--- src/rtl/seq_det_param_if.sv ---
// Bus bundle for the programmable serial pattern detector: stream, config
// and counter controls in, match pulse and status out.
interface seq_det_param_if #(
  parameter int MAX_LEN = 8,
  parameter int LEN_W   = 4,
  parameter int CNT_W   = 8
);
  logic               data_in;
  logic               data_valid;
  logic               cfg_load;
  logic [MAX_LEN-1:0] pattern;
  logic [LEN_W-1:0]   pat_len;
  logic               overlap_en;
  logic               cnt_clr;
  logic               detected;
  logic [CNT_W-1:0]   match_count;
  logic               cnt_sat;
  logic               cfg_err;

  modport master (
    output data_in, data_valid, cfg_load, pattern, pat_len, overlap_en, cnt_clr,
    input  detected, match_count, cnt_sat, cfg_err
  );

  modport slave (
    input  data_in, data_valid, cfg_load, pattern, pat_len, overlap_en, cnt_clr,
    output detected, match_count, cnt_sat, cfg_err
  );
endinterface

--- src/rtl/seq_det_param.sv ---
// Run-time programmable serial pattern detector with overlap control,
// data-valid qualifier and a saturating match counter.
module seq_det_param #(
  parameter int                 MAX_LEN     = 8,
  parameter int                 LEN_W       = 4,
  parameter int                 CNT_W       = 8,
  parameter logic [MAX_LEN-1:0] PAT_DEFAULT = 8'b0000_1101,
  parameter int                 LEN_DEFAULT = 4,
  parameter bit                 OVL_DEFAULT = 1'b1
) (
  input  logic           clk,
  input  logic           reset,
  seq_det_param_if.slave bus
);

  typedef enum logic [1:0] {DISABLED, FILLING, ARMED} state_t;

  localparam logic [LEN_W-1:0] LEN_MAX = LEN_W'(MAX_LEN);

  state_t             state, state_nxt;
  logic [MAX_LEN-1:0] hist, hist_nxt, pat_r, pat_nxt;
  logic [LEN_W-1:0]   fill, fill_nxt, len_r, len_nxt;
  logic               ovl_r, ovl_nxt;
  logic [MAX_LEN-1:0] hist_p0;
  logic [LEN_W-1:0]   fill_p0;
  logic               match_p0;
  logic               det_p1, det_nxt;
  logic               err_p1, err_nxt;
  logic [CNT_W-1:0]   cnt_p1, cnt_nxt, cnt_inc;
  logic               sat_p1, sat_nxt;

  function automatic logic len_ok(input logic [LEN_W-1:0] l);
    return (l != '0) && (int'(l) <= MAX_LEN);
  endfunction

  function automatic logic [MAX_LEN-1:0] len_mask(input logic [LEN_W-1:0] l);
    logic [MAX_LEN-1:0] m;
    for (int i = 0; i < MAX_LEN; i++) m[i] = (i < int'(l));
    return m;
  endfunction

  always_comb begin
    // Stage p0: candidate history/fill after the current bit, match on that view
    hist_p0  = {hist[MAX_LEN-2:0], bus.data_in};
    fill_p0  = (fill == LEN_MAX) ? fill : fill + LEN_W'(1);
    match_p0 = (state != DISABLED) && bus.data_valid && !bus.cfg_load &&
               (fill_p0 >= len_r) &&
               (((hist_p0 ^ pat_r) & len_mask(len_r)) == '0);

    state_nxt = state;
    hist_nxt  = hist;
    fill_nxt  = fill;
    pat_nxt   = pat_r;
    len_nxt   = len_r;
    ovl_nxt   = ovl_r;
    err_nxt   = err_p1;
    det_nxt   = 1'b0;

    if (bus.cfg_load) begin
      pat_nxt   = bus.pattern;
      len_nxt   = bus.pat_len;
      ovl_nxt   = bus.overlap_en;
      hist_nxt  = '0;
      fill_nxt  = '0;
      err_nxt   = !len_ok(bus.pat_len);
      state_nxt = len_ok(bus.pat_len) ? FILLING : DISABLED;
    end else if (state != DISABLED && bus.data_valid) begin
      det_nxt = match_p0;
      if (match_p0 && !ovl_r) begin
        hist_nxt  = '0;
        fill_nxt  = '0;
        state_nxt = FILLING;
      end else begin
        hist_nxt  = hist_p0;
        fill_nxt  = fill_p0;
        state_nxt = (fill_p0 >= len_r) ? ARMED : FILLING;
      end
    end

    cnt_inc = cnt_p1 + CNT_W'(1);
    cnt_nxt = cnt_p1;
    sat_nxt = sat_p1;
    if (bus.cnt_clr) begin
      cnt_nxt = '0;
      sat_nxt = 1'b0;
    end else if (match_p0 && !(&cnt_p1)) begin
      cnt_nxt = cnt_inc;
      sat_nxt = sat_p1 | (&cnt_inc);
    end
  end

  // Stage p1: registered state and outputs
  always_ff @(posedge clk or negedge reset) begin
    if (!reset) begin
      state  <= FILLING;
      hist   <= '0;
      fill   <= '0;
      pat_r  <= PAT_DEFAULT;
      len_r  <= LEN_W'(LEN_DEFAULT);
      ovl_r  <= OVL_DEFAULT;
      det_p1 <= 1'b0;
      err_p1 <= 1'b0;
      cnt_p1 <= '0;
      sat_p1 <= 1'b0;
    end else begin
      state  <= state_nxt;
      hist   <= hist_nxt;
      fill   <= fill_nxt;
      pat_r  <= pat_nxt;
      len_r  <= len_nxt;
      ovl_r  <= ovl_nxt;
      det_p1 <= det_nxt;
      err_p1 <= err_nxt;
      cnt_p1 <= cnt_nxt;
      sat_p1 <= sat_nxt;
    end
  end

  assign bus.detected    = det_p1;
  assign bus.match_count = cnt_p1;
  assign bus.cnt_sat     = sat_p1;
  assign bus.cfg_err     = err_p1;

endmodule

--- src/flat_wrapper.sv ---
// flat-port wrapper written by rule: the top's interface ports become plain ports
module seq_det_param_flat 
#(
  parameter int                 MAX_LEN     = 8,
  parameter int                 LEN_W       = 4,
  parameter int                 CNT_W       = 8,
  parameter logic [MAX_LEN-1:0] PAT_DEFAULT = 8'b0000_1101,
  parameter int                 LEN_DEFAULT = 4,
  parameter bit                 OVL_DEFAULT = 1'b1
)
  (clk, reset, bus_data_in, bus_data_valid, bus_cfg_load, bus_pattern, bus_pat_len, bus_overlap_en, bus_cnt_clr, bus_detected, bus_match_count, bus_cnt_sat, bus_cfg_err);
  seq_det_param_if #(.MAX_LEN(MAX_LEN), .LEN_W(LEN_W), .CNT_W(CNT_W)) bus_i ();
  input  logic clk;
  input  logic reset;
  input wire logic [$bits(bus_i.data_in)-1:0] bus_data_in;
  input wire logic [$bits(bus_i.data_valid)-1:0] bus_data_valid;
  input wire logic [$bits(bus_i.cfg_load)-1:0] bus_cfg_load;
  input wire logic [$bits(bus_i.pattern)-1:0] bus_pattern;
  input wire logic [$bits(bus_i.pat_len)-1:0] bus_pat_len;
  input wire logic [$bits(bus_i.overlap_en)-1:0] bus_overlap_en;
  input wire logic [$bits(bus_i.cnt_clr)-1:0] bus_cnt_clr;
  output wire logic [$bits(bus_i.detected)-1:0] bus_detected;
  output wire logic [$bits(bus_i.match_count)-1:0] bus_match_count;
  output wire logic [$bits(bus_i.cnt_sat)-1:0] bus_cnt_sat;
  output wire logic [$bits(bus_i.cfg_err)-1:0] bus_cfg_err;
  assign bus_i.data_in = bus_data_in;
  assign bus_i.data_valid = bus_data_valid;
  assign bus_i.cfg_load = bus_cfg_load;
  assign bus_i.pattern = bus_pattern;
  assign bus_i.pat_len = bus_pat_len;
  assign bus_i.overlap_en = bus_overlap_en;
  assign bus_i.cnt_clr = bus_cnt_clr;
  assign bus_detected = bus_i.detected;
  assign bus_match_count = bus_i.match_count;
  assign bus_cnt_sat = bus_i.cnt_sat;
  assign bus_cfg_err = bus_i.cfg_err;
  seq_det_param #(.MAX_LEN(MAX_LEN), .LEN_W(LEN_W), .CNT_W(CNT_W), .PAT_DEFAULT(PAT_DEFAULT), .LEN_DEFAULT(LEN_DEFAULT), .OVL_DEFAULT(OVL_DEFAULT)) u_core (.clk(clk), .reset(reset), .bus(bus_i));
endmodule
--- config.mk ---
export PLATFORM = asap7
export DESIGN_NAME = seq_det_param_flat
export DESIGN_NICKNAME = d
export VERILOG_FILES = /design/src/rtl/seq_det_param_if.sv /design/src/rtl/seq_det_param.sv /design/src/flat_wrapper.sv
export SDC_FILE = /design/constraint.sdc
export NUM_CORES = 1
export LEC_CHECK = 0
export BUFFER_PORTS_ARGS = -buffer_cell BUFx2_ASAP7_75t_R
export CAP_MARGIN = 10
export CORE_ASPECT_RATIO = 0.75
export CORE_MARGIN = 2.5
export CORE_UTILIZATION = 62
export CORNER = TC
export CTS_CLUSTER_DIAMETER = 10
export DETAILED_ROUTE_END_ITERATION = 12
export PLACE_DENSITY = 0.89
export SYNTH_ARGS = -nofsm -noshare
export SYNTH_HDL_FRONTEND = slang
export SYNTH_SLANG_ARGS = --single-unit
--- constraint.sdc ---
# times in ps, capacitances in fF
create_clock -name clk -period 620 [get_ports clk]
set_input_delay 62 -clock clk [delete_from_list [all_inputs] [get_ports clk]]
set_output_delay 62 -clock clk [all_outputs]
set_load 2 [all_outputs]
After elaboration in Yosys (flattened, before gate mapping)
Cells that the tools add are included.
{ "op_classes": {"addsub": 2, "magnitude_cmp": 10, "n_eq_ne": 1, "n_mux": 18, "bitwise_logic": 3, "reduce_logical": 18} }
{ "ops": {"columns": ["op", "count"], "rows": [
  ["$mux W7", 3],
  ["$lt A3 B4 Y1 const A", 4],
  ["$mux W4", 4],
  ["$mux W8", 2],
  ["$reduce_and A8 Y1", 2],
  ["$add A8 B1 Y8 const B", 1],
  ["$and A8 B8 Y8", 1],
  ["$logic_not A8 Y1", 1],
  ["$lt A1 B4 Y1 const A", 2],
  ["$lt A2 B4 Y1 const A", 2],
  ["$mux W2", 4],
  ["$xor A8 B8 Y8", 1],
  ["$logic_and A1 B1 Y1", 7],
  ["$reduce_bool A2 Y1", 3],
  ["$mux W1", 5],
  ["$add A4 B1 Y4 const B", 1],
  ["$eq A4 B4 Y1 const B", 1],
  ["$ge A4 B4 Y1", 1],
  ["$le A4 B4 Y1 const B", 1],
  ["$logic_not A1 Y1", 4],
  ["$reduce_bool A4 Y1", 1],
  ["$or A1 B1 Y1", 1]
]} }
{ "word_totals": {"ff_bits": 37, "input_bits": 19, "output_inout_bits": 11, "elab_cells": 62} }

Longest topological paths before layout
Gate-level depths: netlist (run 1).
{ "depth": {"word_depth": 9, "mapped_depth": 10, "ltp_nobuf": 8} }

Worst setup path before layout (run 1)
OpenSTA, ideal clock, no wires.
{ "synth_timing": {"path_type": "reg-to-reg", "startpoint": "register u_core.fill[1]", "endpoint": "register u_core.hist[1]", "setup_time_ps": 27.2, "t_arrival_ps": 306.9, "required_time_ps": 592.8, "path_slack_ps": 285.9, "stages_incl_launch_ff": 11, "n_path_buf": 2, "synth_period_minus_slack_ps": 334.1, "cell_sequence": "DFFASRHQNx1 BUFx6f OR3x1 XNOR2x1 OA211x2 AO31x2 OAI21x1 INVx4 AO21x1 BUFx6f OAI22x1"} }
{ "synth_between": {"elab_chain_len": 9, "word_cells_on_any_way": 10, "classes_between": "add/sub: 1; order compare: 1; eq/ne: 1; mux: 4; reduce/logical: 3"} }
{ "synth_lines": {"columns": ["item", "line_no", "text"], "rows": [
  ["start: declaration", "seq_det_param.sv:22", "logic [LEN_W-1:0] fill, fill_nxt, len_r, len_nxt;"],
  ["start signal: assignment", "seq_det_param.sv:108", "fill <= fill_nxt;"],
  ["$add A4 B1 Y4 or $eq A4 B4 Y1 (tied branches)", "seq_det_param.sv:45", "fill_p0 = (fill == LEN_MAX) ? fill : fill + LEN_W'(1);"],
  ["$mux W4 *", "seq_det_param.sv:45", null],
  ["$ge A4 B4 Y1 *", "seq_det_param.sv:47", "(fill_p0 >= len_r) &&"],
  ["$logic_and A1 B1 Y1 *", "seq_det_param.sv:46", "match_p0 = (state != DISABLED) && bus.data_valid && !bus.cfg_load &&"],
  ["$logic_and A1 B1 Y1 *", "seq_det_param.sv:47", null],
  ["$logic_and A1 B1 Y1 *", "seq_det_param.sv:69", "if (match_p0 && !ovl_r) begin"],
  ["$mux W7 *", "seq_det_param.sv:69", null],
  ["$mux W7 *", "seq_det_param.sv:67", "end else if (state != DISABLED && bus.data_valid) begin"],
  ["$mux W7 *", "seq_det_param.sv:59", "if (bus.cfg_load) begin"],
  ["end signal: assignment", "seq_det_param.sv:107", "hist <= hist_nxt;"],
  ["end: declaration", "seq_det_param.sv:21", "logic [MAX_LEN-1:0] hist, hist_nxt, pat_r, pat_nxt;"]
]} }
Mark *: on every way between the ends. The rest lies on a longest branch, timed or not. The select of a mux whose other input is x is not followed.
A chain may end at the register's enable or synchronous reset.

Final worst setup path (run 1)
{ "layout_timing": {"startpoint": "register u_core.fill[1]", "endpoint": "register u_core.hist[4]"} }
The elaborated chain is that of the path after synthesis.

==> results.yml, run 1 <==
placement:
  dp_hpwl_um: 466.9
  preCtsSetupSlack_ps: 230.7
  port_buffers: 29
  place_area_um2: 34.32
  globalplace.congestion: 0.5810
critical_path:
  path_buf_inv: 1
  r2r_slack_ps: 244
  worstSetupStartpoint: "u_core.fill[1]$_DFFE_PN0P_"
  cp_top_family: "compound AO/OA/AOI/OAI gates"
  cp-end-kind: "flip-flop"
  timing.rr.end: "u_core.hist[4]$_DFFE_PN0P_"
  worstPathCellList: "OR3x1 -> XNOR2x1 -> OA211x2 -> AO31x2 -> OAI21x1 -> INVx4 -> AO21x1 -> OAI22x1"
  slowest_stage: "DFFASRHQNx1"
  r2r-start: "u_core.fill[1]$_DFFE_PN0P_"
  path_class: "reg2reg"
  cp_data_required_time_ps: 653
  crit_cells: 8
  reg2reg_depth: 8
  path_max_fanout: 9
  arrival_ps: 409
  crit_path_start_kind: "flip-flop"
  cpPeakStageDelay_ps: 93
synth:
  avgSynthCellArea_um2: 0.1538
  ys.flop_type: "DFFASRHQNx1"
  seq_area_frac_synth: 0.4652
  syn-instance-count: 196
  yosysWarnings: 1
  yosysUniqueCellTypes: 35
  synth-seq-cells: 37
  netlist_area_um2: 30.15
  synthArstFlopShare: 1.000
drt:
  num_vias: 2108
  drt_first_pass_iters: 3
  wl_m2_um: 211
  viasPerCell: 6.957
  routedWlPerCell_um: 1.934
  route.m4.wl_um: 93
  wl_um: 586
  route.detailed.drc: 0
  dr.first_iter.drc_count: 92
  routed-wl-m3_um: 257
  ant_nets: 0
finish:
  final_cell_mix: "DFFASRHQNx1, TIEHIx1, BUFx2"
  final_net_count: 279
  stdcell_area_um2: 35.01
  num_antenna_cells: 0
  area_growth_pct: 16.10
  drive_gt1_frac: 0.3372
die:
  initial_core_util: 0.6654
  io_pins: 30
  rows: 21
  die_x_um: 13.05
  die_h_um: 11.04
  dieArea_um2: 144.1
  coreArea_um2: 45.31
timing:
  setup_violations: 0
  slew_violations: 0
  relSlewSlack: 0.4938
  fin_crit_ps: 375.7
  hold_ws_ps: 18.74
  hold_viol: 0
  tightest_slew_ps: 162.0
  min_period_over_period: 0.6060
  max_freq_mhz: 2662
  final.setup.worst_slack_ps: 244.3
  skew_ps: 5.208
  rsz0062_at_grt: "no"
  fin_setup_tns_ps: 0
clocking:
  cts_buffers: 5
  post-cts-setup-buffers: 0
  clk_latency_ps: 53
  cts_tree: "done"
  cts_hold_buf: 0
  cts_sinks: 37
  cts_buffer_depth: 2
  ctsResizeCount: 0
  path_clk_slew_ps: 34
  htreeDepth: 2
  root_buffer: "BUFx2"
power:
  post-layout-total-power_w: 0.0001201
  p_sw_w: 0.00004144
  leakage_nw: 22.80
  p_int_w: 0.00007860
  power_frac_seq: 0.455
  p_sw_frac: 0.3451
  vdd_ir_drop_max_v: 0.001450
  clock_power_share: 0.324
  p_per_area_nw_per_um2: 3430
  power_frac_comb: 0.221
worst_hold_path:
  holdPathStages: 2
  hold_end: "u_core.bus.match_count[6]$_DFFE_PN0P_"
  worstHoldStart: "bus_cnt_clr"
  hold_path_class: "in2reg"
global_route:
  grt_pass1_vias: 1822
  grt_overflow: 0
  grt_max_degree: 38
  grt_pass1_wl_um: 921
  grt_usage: 0.05000
run:
  drv_cap: 0
run_status:
  status: "finished, final reports clean"
==> power by group through the flow <==
stage | registers, W | clock network (W) | logic (W)
after global routing | 0.0000548 | 0.0000412 | 0.0000279
final | 0.0000546 | 0.0000389 | 0.0000265
after global placement | 0.0000560 | 0 | 0.0000261
after CTS | 0.0000545 | 0.0000391 | 0.0000265
after floorplan | 0.0000542 | 0 | 0.0000236
after detailed placement | 0.0000561 | 0 | 0.0000264
==> worst max path at each step <==
stage | to | slack (ps)
6_report | u_core.hist[4]$_DFFE_PN0P_ | 244
5_1_grt | u_core.hist[5]$_DFFE_PN0P_ | 234
4_1_cts | u_core.hist[4]$_DFFE_PN0P_ | 249
3_5_place_dp | u_core.hist[4]$_DFFE_PN0P_ | 231
3_3_place_gp | u_core.hist[1]$_DFFE_PN0P_ | 236
2_1_floorplan | u_core.hist[1]$_DFFE_PN0P_ | 286
==> metal layers <==
metal	up-vias	global-route usage	share of wire
M3	173	0.08553	0.44
M4	21	0.03158	0.16
M7	-	0	0
M2	1140	0.1142	0.36
M1	774	-	-
M5	0	0.01602	0.039
M6	0	0	0
==> final cells by class <==
cell class                 instances  area [um^2]
multi-input combinational        125        14.20
sequential                        37        14.03
fill                             209        10.31
timing repair buffer              29        2.114
tie                               37        1.618
tap                               42        1.225
inverter                          25        1.137
clock buffer                       7       0.6124
clock inverter                     1      0.07290
==> logic make-up (layout without fill, tap and decap cells) <==
group | Yosys count | count (layout) | share of synthesized area
compound gates | 60 | 60 | 0.2437
xor+xnor | 12 | 12 | 0.06431
buf+inv | 33 | 62 | 0.06238
flops | 37 | 37 | 0.4652
other cells | 1 | 37 | 0.001451
simple gates | 53 | 53 | 0.1630
==> per-stage QoR <==
step | cells | util
floorplan | 232 | -
global placement | 295 | 0.7574
detailed placement | 295 | 0.7574
CTS | 303 | 0.7725
global route | 303 | 0.7725
finish | 303 | 0.7725
==> synthesized netlist by cell type (4+ instances only) <==
cell         count  share of area
DFFASRHQNx1     37           0.47
INVx1           24          0.035
AO21x1          19          0.055
NOR2x1          13          0.038
XNOR2x2          9          0.048
AND2x2           8          0.023
OA211x2          8          0.031
OA21x2           8          0.027
NAND2x1          6          0.017
OAI22x1          6          0.029
AND3x1           5          0.015
AO31x2           5          0.039
AO32x1           5          0.019
BUFx2            5          0.012
OR2x2            5          0.015
OR3x1            5          0.015
AND4x1           4          0.014
==> registers in the layout (all words and copies together), names as in the netlist <==
name,count
u_core.bus.cfg_err,1
u_core.bus.cnt_sat,1
u_core.bus.detected,1
u_core.bus.match_count,8
u_core.fill,4
u_core.hist,7
u_core.len_r,4
u_core.ovl_r,1
u_core.pat_r,8
u_core.state,2
No activity file was read; power rests on OpenSTA's default activity.
==> run 2: changes to the inputs <==
Settings changed: CORE_UTILIZATION 62 to 58, PLACE_DENSITY 0.89 to 0.84.
Clock period 620 ps to 350 ps, I/O delays scaled along.
==> results.yml, run 2 (same netlist as run 1, synthesis figures left out) <==
global_route:
  grt_usage: 0.05012
  grt_pass1_wl_um: 968
  grt_max_degree: 38
  grt_pass1_vias: 2052
  grt_overflow: 0
critical_path:
  path_class: "reg2reg"
  cp_data_required_time_ps: 383
  slowest_stage: "DFFASRHQNx1"
  cpPeakStageDelay_ps: 77
  crit_path_start_kind: "flip-flop"
  arrival_ps: 372
  cp-end-kind: "flip-flop"
  path_max_fanout: 9
  worstPathCellList: "OR3x1 -> XNOR2x1 -> OA211x2 -> AO31x2 -> OAI21x1 -> INVx4 -> AO21x1 -> OAI22x1"
clocking:
  cts_buffer_depth: 2
  cts_buffers: 5
  root_buffer: "BUFx2"
  htreeDepth: 2
  cts_tree: "done"
  post-cts-setup-buffers: 0
  cts_sinks: 37
  path_clk_slew_ps: 37
  clk_latency_ps: 54
worst_hold_path:
  hold_path_class: "in2async"
finish:
  final_net_count: 300
  regArea_um2: 14.03
  stdcell_area_um2: 36.73
  num_antenna_cells: 0
  n_fill_cell: 263
  drive_gt1_frac: 0.3865
  area_growth_pct: 21.81
  multiInputGateArea_um2: 14.20
  final_cell_mix: "BUFx2, DFFASRHQNx1, TIEHIx1"
  fin_util: 0.7484
  final_common_cell: "BUFx2"
die:
  die_x_um: 13.33
  rows: 22
  die_h_um: 11.24
  dieArea_um2: 149.8
  coreArea_um2: 49.08
  initial_core_util: 0.6144
  io_pins: 30
drt:
  wl_um: 615
  dr.first_iter.drc_count: 99
  ant_nets: 0
  drt_first_pass_iters: 3
  route.detailed.drc: 0
  num_vias: 2221
  viasPerCell: 6.813
  routedWlPerCell_um: 1.887
timing:
  relSlewSlack: 0.4646
  min_period_over_period: 0.9691
  hold_ws_ps: 4.800
  hold_viol: 0
  skew_ps: 6.358
  max_freq_mhz: 2948
  rsz0062_at_grt: "no"
  fin_setup_tns_ps: 0
  fin_crit_ps: 339.2
  tightest_slew_ps: 171.3
  setup_violations: 0
  slew_violations: 0
run:
  drv_cap: 0
placement:
  place_area_um2: 35.17
  port_buffers: 29
  dp_hpwl_um: 478.4
  globalplace.congestion: 0.5639
power:
  p_per_area_nw_per_um2: 5914
  leakage_nw: 25.17
  vdd_ir_drop_max_v: 0.003037
run_status:
  status: "finished, final reports clean"
-- run 2: report_power, final --
group / switching, W / total [W] / internal [W]
Sequential: 0.00000705 / 0.0000952 / 0.0000882
Clock: 0.0000412 / 0.0000693 / 0.0000280
Combinational: 0.0000268 / 0.0000527 / 0.0000259
Total: 0.0000751 / 0.000217 / 0.000142
-- run 2: per-stage QoR --
| step | worst slack (ps) | total power, W | instances |
|---|---|---|---|
| floorplan | 15.86 | 0.0001378 | 232 |
| global placement | 25.40 | 0.0001469 | 306 |
| detailed placement | 18.06 | 0.0001480 | 306 |
| CTS | 13.80 | 0.0002171 | 326 |
| global route | 0.3378 | 0.0002244 | 326 |
| finish | 10.81 | 0.0002172 | 326 |
-- run 2: what timing repair did --
| action | in CTS | in global routing |
|---|---|---|
| gates resized for setup | 0 | 0 |
| hold buffers | 12 | 0 |
| setup endpoints to repair | 0 | 0 |
| endpoints found under the hold margin | 12 | 0 |
-- run 2: worst max-delay path, delay by kind of cell, from the launching register on --
kind                      cells  cell delay [ps]
AOI/OAI and AO/OA             5              151
xor gates and xnor gates      1               31
buffers and inverters         1               17
DFF                           1               77
and+or+nand+nor               1               41
-- run 2: final timing paths --
path	from	cells after the start	end	slack (ps)
min reg2reg	u_core.hist[0]$_DFFE_PN0P_	1	u_core.hist[1]$_DFFE_PN0P_	55
max	u_core.fill[1]$_DFFE_PN0P_	8	u_core.hist[6]$_DFFE_PN0P_	11
max reg2reg	u_core.fill[1]$_DFFE_PN0P_	8	u_core.hist[6]$_DFFE_PN0P_	11
max in group asynchronous	reset	1	u_core.state[0]$_DFFE_PN1P_	261
min in group clk	bus_data_in	2	u_core.hist[0]$_DFFE_PN0P_	5
min	reset	1	u_core.pat_r[5]$_DFFE_PN0P_	5
-- run 2: final cells by class --
class | count | share of cell area
clock inverter | 1 | 0.001985
tap | 44 | 0.03493
tie | 37 | 0.04407
sequential | 37 | 0.3819
inverter | 25 | 0.03096
clock buffer | 7 | 0.01667
multi-input combinational | 125 | 0.3867
timing repair buffer | 50 | 0.1028
-- run 2: routing by layer --
metal	GRT usage	routed length, um	up-vias	part of all wire
M6	0	0	0	0
M4	0.01730	70	29	0.11
M1	-	-	815	-
M5	0.02290	36	0	0.059
M2	0.1101	213	1221	0.35
M7	0	0	-	0
M3	0.09474	295	156	0.48
==> run 3: changes to the inputs <==
Settings changed: CELL_PAD_IN_SITES_DETAIL_PLACEMENT set to 0, CELL_PAD_IN_SITES_GLOBAL_PLACEMENT set to 1, CORE_MARGIN 2.5 to 0.5, CORE_UTILIZATION 58 to 47.
==> results.yml, run 3 (same netlist as run 1, synthesis figures left out) <==
placement:
  globalplace.congestion: 0.5568
  preCtsSetupSlack_ps: 13.07
  port_buffers: 29
  dp_hpwl_um: 424.8
critical_path:
  slowest_stage: "DFFASRHQNx1"
  cp_data_required_time_ps: 383
  cp-end-kind: "flip-flop"
  path_max_fanout: 9
  crit_path_start_kind: "flip-flop"
  path_class: "reg2reg"
  arrival_ps: 373
  cpPeakStageDelay_ps: 82
  worstPathCellList: "OR3x1 -> XNOR2x1 -> OA211x2 -> AO31x2 -> OAI21x1 -> INVx4 -> AO21x1 -> OAI22x1"
drt:
  route.m4.wl_um: 45
  dr.first_iter.drc_count: 57
  wl_m2_um: 254
  ant_nets: 0
  viasPerCell: 6.249
  wl_um: 532
  drt_first_pass_iters: 3
  route.detailed.drc: 0
  routedWlPerCell_um: 1.598
  routed-wl-m3_um: 221
  num_vias: 2081
timing:
  min_period_over_period: 0.9726
  tightest_slew_ps: 175.5
  slew_violations: 0
  setup_violations: 0
  final.setup.worst_slack_ps: 9.602
  relSlewSlack: 0.4517
  skew_ps: 5.734
  hold_viol: 0
  fin_crit_ps: 340.4
  max_freq_mhz: 2938
clocking:
  htreeDepth: 2
  cts_buffers: 5
  clk_latency_ps: 52
  cts_buffer_depth: 2
  cts_tree: "done"
  root_buffer: "BUFx2"
  cts_sinks: 37
  path_clk_slew_ps: 35
power:
  leakage_nw: 25.68
  p_per_area_nw_per_um2: 6149
  vdd_ir_drop_max_v: 0.001923
  post-layout-total-power_w: 0.0002284
finish:
  n_fill_cell: 362
  area_growth_pct: 23.21
  final_cell_mix: "BUFx2, DFFASRHQNx1, TIEHIx1"
  final_net_count: 301
  drive_gt1_frac: 0.3887
  final_common_cell: "BUFx2"
  num_antenna_cells: 0
die:
  die_x_um: 10.25
  dieArea_um2: 81.33
  rows: 25
  io_pins: 30
  initial_core_util: 0.4866
  coreArea_um2: 61.97
  die_h_um: 7.936
worst_hold_path:
  hold_path_class: "in2async"
global_route:
  grt_pass1_vias: 1863
  grt_pass1_wl_um: 872
  grt_overflow: 0
  grt_usage: 0.08952
  grt_max_degree: 38
run:
  drv_cap: 0
run_status:
  status: "finished, final reports clean"
run 3: cell types whose count changed in the layout (fill, tap and decap cells not counted), sizes merged:
cell  delta
BUF      +2
INV      -1
run 3: timing repair:
action | CTS | global route
hold buffers | 12 | 0
hold endpoints to repair | 12 | 0
setup endpoints to repair | 0 | 6
resized for setup | 0 | 0
setup buffers | 0 | 1
run 3: layout make-up:
cell class	count	area (um^2)	share of cell area
Tap cell	50	1.458	0.03925
Sequential cell	37	14.03	0.3776
Tie cell	37	1.618	0.04356
Inverter	25	1.137	0.03061
Timing Repair Buffer	51	3.864	0.1040
Clock buffer	8	0.8456	0.02276
Multi-Input combinational cell	125	14.20	0.3823
run 3: path summary, 6_finish.rpt:
check / start / end / slack (ps) / depth (start not counted)
max in group asynchronous: reset / u_core.pat_r[3]$_DFFE_PN1P_ / 262 / 1
min reg2reg: u_core.hist[0]$_DFFE_PN0P_ / u_core.hist[1]$_DFFE_PN0P_ / 63 / 1
max: u_core.fill[2]$_DFFE_PN0P_ / u_core.hist[5]$_DFFE_PN0P_ / 10 / 8
min: reset / u_core.bus.match_count[6]$_DFFE_PN0P_ / 1 / 1
max reg2reg: u_core.fill[2]$_DFFE_PN0P_ / u_core.hist[5]$_DFFE_PN0P_ / 10 / 8
min in group clk: bus_data_in / u_core.hist[0]$_DFFE_PN0P_ / 6 / 2
run 3: worst max-delay path: cells and delay by family, from the launching register on:
family / cells / cell delay (ps)
buffers and inverters: 1 / 17
flip-flops: 1 / 82
AND/OR/NAND/NOR: 1 / 40
AO/OA/AOI/OAI: 5 / 149
XOR/XNOR: 1 / 30
run 3: through the flow:
stage	hold WS, ps	std cells	setup TNS (ps)	utilization	area [um^2]
2_1_floorplan	8.332	232	0	-	31.73
3_3_place_gp	56.09	312	0	0.5704	35.34
3_5_place_dp	56.04	312	0	0.5704	35.34
4_1_cts	5.353	332	0	0.5981	37.06
5_1_grt	4.833	333	-10.86	0.5995	37.15
6_report	1.232	333	0	0.5995	37.15
run 3: routing by layer:
| metal | vias to the layer above | global-route usage | part of all wire |
|---|---|---|---|
| M7 | - | 0 | 0 |
| M6 | 0 | 0 | 0 |
| M5 | 0 | 0.02039 | 0.021 |
| M4 | 22 | 0.02438 | 0.085 |
| M3 | 115 | 0.1469 | 0.42 |
| M2 | 1127 | 0.2500 | 0.48 |
| M1 | 817 | - | - |
run 3: power breakdown:
part,internal [W],switching (W)
combinational,0.0000259,0.0000260
sequential,0.0000882,0.00000701
clock,0.0000412,0.0000401
total,0.000155,0.0000731
